--- config.mk ---
export PLATFORM = ihp-sg13g2
export DESIGN_NAME = instr_sequencer
export DESIGN_NICKNAME = d
export VERILOG_FILES = /design/src/rtl/instr_sequencer.sv
export SDC_FILE = /design/constraint.sdc
export NUM_CORES = 1
export LEC_CHECK = 0
export ABC_AREA = 1
export BUFFER_PORTS_ARGS = -buffer_cell sg13g2_buf_2
export CAP_MARGIN = 20
export CORE_UTILIZATION = 45
export DETAILED_ROUTE_END_ITERATION = 10
export PLACE_DENSITY = 0.62
export SYNTH_ARGS = -nofsm -noshare
export SYNTH_HDL_FRONTEND = slang
export SYNTH_SLANG_ARGS = --single-unit
--- constraint.sdc ---
create_clock -name clk -period 5 [get_ports clk]
set_clock_uncertainty 0.05 [all_clocks]
set_input_delay 0.25 -clock clk [delete_from_list [all_inputs] [get_ports clk]]
set_output_delay 0.25 -clock clk [all_outputs]
set_load 0.01 [all_outputs]
--- src/rtl/instr_sequencer.sv ---
// Instruction sequencer: loadable program store with PC, branch targets
// and halt/wrap at a programmed last address. Feeds the core's instr port.
module instr_sequencer #(
    parameter int INSTR_W = 6,
    parameter int ADDR_W  = 4,
    parameter int WRAP    = 0
) (
    input  logic               clk,
    input  logic               rst,
    input  logic               load_en,
    input  logic [ADDR_W-1:0]  load_addr,
    input  logic [INSTR_W-1:0] load_instr,
    input  logic [ADDR_W-1:0]  load_tgt,
    input  logic [ADDR_W-1:0]  last_addr,
    input  logic               run,
    input  logic               cjump,
    output logic [INSTR_W-1:0] instr,
    output logic [ADDR_W-1:0]  pc,
    output logic               running,
    output logic               halted
);

    localparam int DEPTH = 2 ** ADDR_W;

    typedef enum logic [1:0] {
        IDLE = 2'd0,
        RUN  = 2'd1,
        HALT = 2'd2
    } state_t;

    state_t state;

    logic [INSTR_W-1:0] word_mem [DEPTH];
    logic [ADDR_W-1:0]  tgt_mem  [DEPTH];

    logic               we;
    logic [ADDR_W-1:0]  jump_tgt;
    logic [ADDR_W-1:0]  next_addr;
    logic [INSTR_W-1:0] next_word;

    // Loads are only accepted while idle, so a running program is stable.
    assign we = load_en && (state == IDLE);

    // Pick the next fetch address and read it with write-first bypass.
    always_comb begin
        jump_tgt  = tgt_mem[pc];
        next_addr = pc + 1'b1;
        next_word = '0;
        if (we && (load_addr == pc)) begin
            jump_tgt = load_tgt;
        end
        if (state != RUN) begin
            next_addr = '0;
        end else if (cjump) begin
            next_addr = jump_tgt;
        end else if (pc == last_addr) begin
            next_addr = '0;
        end
        if (we && (load_addr == next_addr)) begin
            next_word = load_instr;
        end else begin
            next_word = word_mem[next_addr];
        end
    end

    // Program store write port; contents survive reset.
    always_ff @(posedge clk) begin
        if (we) begin
            word_mem[load_addr] <= load_instr;
            tgt_mem[load_addr]  <= load_tgt;
        end
    end

    // Sequencer FSM with registered instruction, PC and status flags.
    always_ff @(posedge clk) begin
        if (rst) begin
            state   <= IDLE;
            pc      <= '0;
            instr   <= '0;
            running <= 1'b0;
            halted  <= 1'b0;
        end else begin
            unique case (state)
                IDLE: begin
                    if (run) begin
                        state   <= RUN;
                        pc      <= '0;
                        instr   <= next_word;
                        running <= 1'b1;
                    end else begin
                        instr <= '0;
                    end
                end
                RUN: begin
                    if (!run) begin
                        state   <= IDLE;
                        instr   <= '0;
                        running <= 1'b0;
                    end else if (cjump) begin
                        pc    <= next_addr;
                        instr <= next_word;
                    end else if (pc == last_addr) begin
                        if (WRAP != 0) begin
                            pc    <= next_addr;
                            instr <= next_word;
                        end else begin
                            state   <= HALT;
                            instr   <= '0;
                            running <= 1'b0;
                            halted  <= 1'b1;
                        end
                    end else begin
                        pc    <= next_addr;
                        instr <= next_word;
                    end
                end
                HALT: begin
                    instr <= '0;
                    if (!run) begin
                        state  <= IDLE;
                        halted <= 1'b0;
                    end
                end
                default: begin
                    state   <= IDLE;
                    instr   <= '0;
                    running <= 1'b0;
                    halted  <= 1'b0;
                end
            endcase
        end
    end

endmodule

==> results.yml, run 1 <==
worst_setup_path:
  crit_cells: 20
  critical_path_class: "register to register"
  worstPathMaxFanout: 8
  crit_required_ns: 5.18
  cp_slowest_stage_delay_ns: 0.28
  crit_slowest_cell: "dfrbpq_1"
  reg2regPathDepth: 20
  cpMostUsedCell: "nand2_1"
  path_delay_family: "simple AND/OR/NAND/NOR gates"
  crit_buf_inv: 5
  arrival_ns: 2.73
  worstPathCellList: "buf_1 > buf_1 > nor2_1 > nor3_1 > nand2b_1 > nand3_1 > nand3_1 > nand2_2 > nand2_2 > nand2_1 > buf_1 > inv_2 > buf_1 > nand2_1 > nand3_1 > nand2_1 > nand2_1 > nand2_1 > nor2b_1 > nor2b_1"
  endpoint_kind: "register"
  critPathLaunchType: "register"
global_route:
  grt_max_degree: 17
  grt_pass1_wl_um: 49600
  grt.overflow.total: 0
  grt_use_total_pct: 8.28
  grt_pass1_vias: 7709
  antenna_found_initial: 0
cells_and_area:
  final_common_cell: "nand2_1"
  mostFrequentLayoutCells: "nand2_1 (257), dfrbpq_1 (178), tiehi (178), o21ai_1 (176), nand3_1 (86)"
  seq_area_um2: 8720
  drive_gt1_share_pct: 8.01
  final_area_um2: 19400
  final_util_pct: 53.9
  nets: 1372
  multi_input_area_um2: 6470
  area_delta_synth_final_pct: 18.3
  n_fill_cell: 2077
  diodes: 0
clock_network:
  clk_latency_ns: 0.37
  cts_tree: "done"
  cts_root_buf: "buf_8"
  numClockSinks: 178
  clk_path_buf_depth: 3
  post_cts.repair.setup_buffers: 0
  cts_max_level: 5
  cts_made_buffers: 49
  path_clk_slew_ns: 0.03
routing:
  drcViolationCount: 0
  drtIter0Drc: 319
  drt_wl_total_um: 31000
  dr.pass1.iters: 4
  viasPerCell: 5.46
  dr_wl_metal4_um: 727
  antenna_left: 0
  metal2Wirelength_um: 14600
  num_vias: 7431
  wl_per_cell_um: 22.8
  wl_metal3_um: 15700
power_and_ir_drop:
  ir_drop_uv: 9820
  p_int_mw: 3.45
  p_sw_mw: 0.815
  switching_share_pct: 19.1
  p_total_mw: 4.26
  p_seq_share_pct: 56.3
  p_clk_share_pct: 33.4
  powerDensity_nw_per_um2: 220
  combPwrFrac_pct: 10.2
  leakagePower_nw: 1130
floorplan:
  rows: 50
  die-height_um: 226
  core_area_um2: 36000
  num_tap_cells: 0
  start_util_pct: 45.5
  boundaryPins: 35
  die_w_um: 226
  die_area_um2: 51000
run:
  maxCapViolCount: 0
synthesis:
  yosysWarnings: 1
  synth-seq-cells: 178
  syn_area_um2: 16400
  ys_seq_area_share_pct: 53.2
  synth_top_area_share_pct: 53.2
  yosysUniqueCellTypes: 28
  postSynthAreaPerCell_um2: 15.2
  synth.largest_area_cell: "dfrbpq_1"
  synthCells: 1076
  synthTopCellsByArea: "dfrbpq_1 (53%), nand2_1 (11%), o21ai_1 (9.7%)"
timing:
  fmax_ghz: 0.393
  worst_slew_margin_rel_pct: 89.7
  fin_crit_sh_pct: 50.8
  period_minus_slack_ns: 2.54
  worstMarginPinSlew_ns: 0.259
  setup_viol: 0
  tns_ns: 0
  drv_fanout: 1
  rsz0062_at_grt: "no"
  finalHoldViolations: 0
  drv_slew: 0
placed_design:
  placed_area_um2: 17800
  numPortBuffers: 34
  place_hpwl_um: 23700
  routabilityCongestion: 0.454
hold_path:
  hold_class: "input pin to register"
  hold_depth: 3
outcome:
  violations: "max-fanout violations"
  status: "complete, but fails checks"
## cell type report
type / count / area share, %
sequential: 178 / 44.9
multi-input combinational: 757 / 33.3
clock buffer: 49 / 7.75
tie: 178 / 6.66
timing repair buffer: 120 / 4.85
inverter: 65 / 2.08
clock inverter: 14 / 0.393
## stage by stage
step / setup WS [ns] / hold slack (ns) / std cells
after floorplan: 3.30 / 0.214 / 1253
after global placement: 2.44 / 0.225 / 1297
after detailed placement: 2.46 / 0.229 / 1297
after CTS: 2.44 / 0.000819 / 1361
after global routing: 2.14 / 0.000353 / 1361
final: 2.46 / 0.0267 / 1361
## cell families (layout without fill, tap and decap cells)
| kind of cell | after synthesis | after routing | share of synthesized area (%) |
|---|---|---|---|
| simple gates | 515 | 515 | 25.6 |
| buf+inv | 140 | 248 | 7.33 |
| xor+xnor | 9 | 9 | 0.797 |
| compound gates | 233 | 233 | 13.1 |
| other cells | 1 | 178 | 0.0443 |
| flops | 178 | 178 | 53.2 |
## synth_stat cells
master and n:
inv_2 2, inv_1 56, nor3_1 4, nor4_2 1, a21oi_2 6, inv_8 1, buf_4 12, xor2_1 5
nand2_1 257, xnor2_1 4, buf_2 14, nor2_1 65, nand3b_1 18, buf_16 2, a21oi_1 51, dfrbpq_1 178
buf_1 43, nand2_2 4, o21ai_1 176, inv_4 6, nand3_1 86, buf_8 4, nor2_2 5, nand2b_1 61
nor2b_1 12, and3_1 1, tiehi 1, nor2b_2 1
## registers in the layout, summed over array words and instances, names as in the netlist, named ones only
signal,count
word_mem,96
pc,4
instr,6
state,2
tgt_mem,64
halted,1
running,1
## power groups by stage
stage | clock network [mW] | logic (mW) | registers, mW
after floorplan | 0 | 0.349 | 2.37
after CTS | 1.44 | 0.434 | 2.40
after global placement | 0 | 0.425 | 2.41
after global routing | 1.51 | 0.503 | 2.42
final | 1.42 | 0.437 | 2.40
after detailed placement | 0 | 0.431 | 2.42
## worst min-delay path, cell delays in order
cell	delay (ns)
buf_2	0.06
nor2_2	0.04
a21oi_2	0.03
## layer usage
metal | up-vias | track usage, % | part of all wire [%]
Metal4 | 0 | 0 | 2.3
Metal5 | - | 0 | 0
Metal2 | 3315 | 18.1 | 47
Metal3 | 95 | 15.2 | 51
Metal1 | 4021 | - | -
## worst paths after layout
kind                        from             end  slack (ns)
setup / recovery        register        instr[5]        2.46
hold / removal     load_instr[2]  word_mem[0][2]        0.03
setup reg to reg        register        instr[5]        2.46
hold reg to reg   word_mem[5][3]  word_mem[5][3]        0.24
## repair_timing
| action | CTS | global route |
|---|---|---|
| endpoints found under the hold margin | 2 | 0 |
| hold buffers | 1 | 0 |
| gates resized for setup | 0 | 0 |
| endpoints found under the setup margin | 0 | 0 |
Note: power is estimated with default switching activity, not from simulation.
==> run 2, diff against run 1 <==
clock period = 2.4 ns   (was 5 ns; I/O delays follow)
==> run 2 against run 1 <==
The run still ends with max-fanout violations unresolved. Setup slack lost 2.3 ns. Via count increased by 1.9%. Routed wire length up 2.4%. Hold slack improved by 0.011 ns.
==> results.yml, run 2 (synthesized netlist as in run 1, its figures left out) <==
power_and_ir_drop:
  powerDensity_nw_per_um2: 451
  ir_drop_uv: 9730
  leakagePower_nw: 1120
worst_setup_path:
  critPathLaunchType: "register"
  crit_required_ns: 2.61
  endpoint_kind: "register"
  worstPathMaxFanout: 8
  critical_path_class: "register to register"
  arrival_ns: 2.43
clock_network:
  cts_root_buf: "buf_8"
  path_clk_slew_ns: 0.03
  cts_tree: "done"
  numClockSinks: 178
  clk_latency_ns: 0.38
  cts_made_buffers: 49
  clk_path_buf_depth: 3
  cts_max_level: 5
timing:
  finalHoldViolations: 0
  timing.final.ws_setup_ns: 0.178
  setup_viol: 0
  drv_fanout: 1
  rsz0062_at_grt: "no"
  worst_slew_margin_rel_pct: 88.6
  period_minus_slack_ns: 2.22
  worstMarginPinSlew_ns: 0.285
  fmax_ghz: 0.450
  fin_crit_sh_pct: 92.6
  tns_ns: 0
  drv_slew: 0
hold_path:
  hold_class: "input pin to register"
floorplan:
  die_area_um2: 51000
  core_area_um2: 36000
  boundaryPins: 35
  rows: 50
  num_tap_cells: 0
  die_w_um: 226
  start_util_pct: 45.5
  die-height_um: 226
cells_and_area:
  nets: 1398
  drive_gt1_share_pct: 8.36
  diodes: 0
  top_register: "word_mem"
  largest_reg_flops: 96
  final_common_cell: "nand2_1"
  area_delta_synth_final_pct: 20.2
  mostFrequentLayoutCells: "nand2_1 (257), dfrbpq_1 (178), tiehi (178), o21ai_1 (176), buf_1 (94)"
  reg.largest.list: "word_mem (96), tgt_mem (64), instr (6)"
  instances_no_fill: 1387
placed_design:
  routabilityCongestion: 0.449
  place_hpwl_um: 24200
  numPortBuffers: 34
  dp_worst_setup_slack_ns: 0.211
  post-place-cells: 1311
routing:
  wl_per_cell_um: 22.9
  antenna_left: 0
  drcViolationCount: 0
  viasPerCell: 5.46
  dr.pass1.iters: 5
  metal2Wirelength_um: 15500
  num_vias: 7571
  drtIter0Drc: 295
  drt_wl_total_um: 31800
  dr_wl_metal4_um: 536
  wl_metal3_um: 15700
global_route:
  grt_pass1_vias: 7741
  grt_pass1_wl_um: 49900
  grt_use_total_pct: 8.43
  antenna_found_initial: 0
  grt_max_degree: 17
  grt.overflow.total: 0
outcome:
  violations: "max-fanout violations"
  status: "complete, but fails checks"
run:
  maxCapViolCount: 0
[run 2: changes by cell type in the layout (fill, tap and decap cells not counted)]
| cell | before | now |
|---|---|---|
| buf_8 | 33 | 34 |
| buf_1 | 85 | 94 |
| buf_2 | 34 | 40 |
| dlygate4sd3_1 | 1 | 11 |
[run 2: stage by stage]
stage	power (mW)	util [%]	cell area, um2	hold WS [ns]
after floorplan	5.67	-	17700	0.123
after detailed placement	5.94	49.8	17900	0.206
after CTS	8.91	54.7	19700	0.0404
after global placement	5.91	49.8	17900	0.202
final	8.89	54.7	19700	0.0375
after global routing	9.24	54.7	19700	0.0522
[run 2: cell type report]
cell class	instances	area (um2)
Timing Repair Buffer	146	1250
Fill cell	2056	16300
Inverter	65	403
Clock buffer	49	1500
Clock inverter	14	76.2
Sequential cell	178	8720
Multi-Input combinational cell	757	6470
Tie cell	178	1290
[run 2: critical path: stages, from the launching register on]
cell	delay, ns
dfrbpq_1	0.21
buf_1	0.17
buf_1	0.15
nor2_1	0.06
nand3b_1	0.10
nand3_1	0.06
nand3_1	0.14
nand3_1	0.08
nand2_1	0.07
nand2_2	0.05
nand2_1	0.09
buf_1	0.17
buf_1	0.14
buf_1	0.14
nor2_1	0.08
a21oi_1	0.07
a21oi_1	0.08
nand2_1	0.07
nor2b_1	0.08
nor2b_1	0.06
[run 2: layer usage]
metal | up-vias | part of all wire [%] | track usage, %
Metal1 | 4063 | - | -
Metal2 | 3400 | 49 | 19.1
Metal3 | 108 | 50 | 14.9
Metal4 | 0 | 1.7 | 0
Metal5 | - | 0 | 0
[run 2: worst paths after layout]
| kind | start | endpoint | slack [ns] | depth (start not counted) |
|---|---|---|---|---|
| max | register | instr[3] | 0.18 | 19 |
| min reg2reg | tgt_mem[7][3] | tgt_mem[7][3] | 0.24 | 2 |
| min | load_tgt[0] | tgt_mem[13][0] | 0.04 | 3 |
| max reg2reg | register | instr[3] | 0.18 | 19 |
[run 2: power breakdown]
group          total [mW]  internal (mW)  switching (mW)
sequential           4.99           4.79           0.202
clock                2.96           2.00           0.966
combinational       0.937          0.414           0.522
[run 2: what timing repair did]
| action | in CTS | in global routing |
|---|---|---|
| endpoints found under the hold margin | 34 | 0 |
| hold buffers | 11 | 0 |
| gates resized for setup | 0 | 1 |
| setup endpoints to repair | 0 | 5 |
| setup buffers | 0 | 2 |
==> run 3, diff against run 2 <==
CORE_MARGIN = 17   (was not set)
==> run 3 against run 2 <==
Die area shrank 0.88%. Non-clock buffer count rose by 3. Largest cell class unchanged. Global-route usage rose by 0.096 points. Clock power barely moved. Cell count grew 0.22%. Utilization up 1.2 points. Maximum frequency rose by 3.0%. Combinational power about the same. The flow still finishes with violations (max-fanout violations). Setup slack better by 0.065 ns.
==> results.yml, run 3 (synthesized netlist as in run 1, its figures left out) <==
global_route:
  grt_pass1_wl_um: 50900
  grt_use_total_pct: 8.52
  antenna_found_initial: 0
  grt_pass1_vias: 7972
  grt.overflow.total: 0
  grt_max_degree: 17
worst_setup_path:
  crit_required_ns: 2.61
  critPathLaunchType: "register"
  reg2regPathDepth: 17
  endpoint_kind: "register"
  worstPathMaxFanout: 8
  critical_path_class: "register to register"
  arrival_ns: 2.37
power_and_ir_drop:
  powerDensity_nw_per_um2: 451
  ir_drop_uv: 7950
  leakagePower_nw: 1080
cells_and_area:
  diodes: 0
  area_delta_synth_final_pct: 20.4
  drive_gt1_share_pct: 8.71
  reg.largest.list: "word_mem (96), tgt_mem (64), instr (6)"
  largest_reg_flops: 96
  n_fill_cell: 1966
  top_register: "word_mem"
  mostFrequentLayoutCells: "nand2_1 (257), dfrbpq_1 (178), tiehi (178), o21ai_1 (176), buf_1 (92)"
  final_common_cell: "nand2_1"
  nets: 1401
  instances_no_fill: 1390
  final_util_pct: 55.9
routing:
  wl_per_cell_um: 22.8
  drtIter0Drc: 379
  num_vias: 7564
  dr.pass1.iters: 4
  drt_wl_total_um: 31700
  drcViolationCount: 0
  viasPerCell: 5.44
  antenna_left: 0
timing:
  setup_viol: 0
  fmax_ghz: 0.464
  period_minus_slack_ns: 2.16
  fin_crit_sh_pct: 89.9
  rsz0062_at_grt: "no"
  worst_slew_margin_rel_pct: 87.8
  finalHoldViolations: 0
  drv_slew: 0
  worstMarginPinSlew_ns: 0.305
  drv_fanout: 1
  tns_ns: 0
clock_network:
  path_clk_slew_ns: 0.03
  cts_max_level: 5
  clk_path_buf_depth: 3
  numClockSinks: 178
  cts_made_buffers: 49
  clk_latency_ns: 0.37
  cts_tree: "done"
  cts_root_buf: "buf_8"
floorplan:
  die_area_um2: 50600
  start_util_pct: 46.5
  core_area_um2: 35300
  rows: 49
  boundaryPins: 35
  die_w_um: 225
  die-height_um: 225
  num_tap_cells: 0
run:
  maxCapViolCount: 0
placed_design:
  numPortBuffers: 34
  routabilityCongestion: 0.468
  place_hpwl_um: 24000
  post-place-cells: 1314
outcome:
  violations: "max-fanout violations"
  status: "complete, but fails checks"
hold_path:
  hold_class: "input pin to register"
  hold_depth: 6
==> run 3: cell count changes in the layout (fill, tap and decap cells not counted), sizes merged <==
cell	before	now
buf	184	187
==> run 3: power by group <==
part | total (mW) | switching [mW] | internal, mW
combinational | 0.934 | 0.518 | 0.416
clock | 2.96 | 0.963 | 1.99
sequential | 5.00 | 0.216 | 4.79
total | 8.90 | 1.70 | 7.20
==> run 3: critical path: stages, from the launching register on <==
cell      delay, ns
dfrbpq_1       0.26
inv_4          0.07
buf_1          0.18
buf_1          0.13
nand2b_1       0.07
nand3_1        0.05
nand3_1        0.09
nand3_1        0.06
nand3_1        0.10
nand2_1        0.06
nand2_2        0.05
buf_1          0.15
nand3_1        0.06
nand3_1        0.10
nor2b_2        0.14
buf_1          0.20
a21oi_1        0.13
nor2b_1        0.10
==> run 3: metal layers <==
metal / GRT usage [%] / wire, um / part of all wire (%)
Metal2: 19.1 / 15300 / 48
Metal3: 15.4 / 15900 / 50
Metal5: 0 / 6 / 0.019
Metal4: 0 / 504 / 1.6
==> run 3: area by class of cell <==
type / instances / area (um2) / share of cell area, %
tie: 178 / 1290 / 6.55
inverter: 65 / 403 / 2.04
timing repair buffer: 149 / 1280 / 6.46
clock inverter: 14 / 76.2 / 0.386
clock buffer: 49 / 1500 / 7.62
multi-input combinational: 757 / 6470 / 32.8
sequential: 178 / 8720 / 44.2
==> run 3: what timing repair did <==
| action | 4_1_cts | 5_1_grt |
|---|---|---|
| hold endpoints to repair | 30 | 0 |
| setup endpoints to repair | 0 | 1 |
| setup buffers | 0 | 2 |
| hold buffers | 11 | 0 |
| gates resized for setup | 0 | 1 |
==> run 3: through the flow <==
step                      cell area, um2  worst slack, ns  total power, mW  hold slack [ns]
after floorplan                    17700            0.730             5.67            0.123
after global placement             18000            0.227             5.93            0.201
after detailed placement           18000            0.211             5.95            0.201
after CTS                          19700            0.193             8.93           0.0682
after global routing               19700           0.0237             9.26           0.0882
final                              19700            0.243             8.90           0.0957
==> run 3: path summary, 6_finish.rpt <==
| check | from | to | slack, ns |
|---|---|---|---|
| worst max-delay path | register | instr[5] | 0.24 |
| worst min-delay path | load_addr[1] | instr[1] | 0.1 |
| worst max register to register | register | instr[5] | 0.24 |
| worst min register to register | running | running | 0.23 |
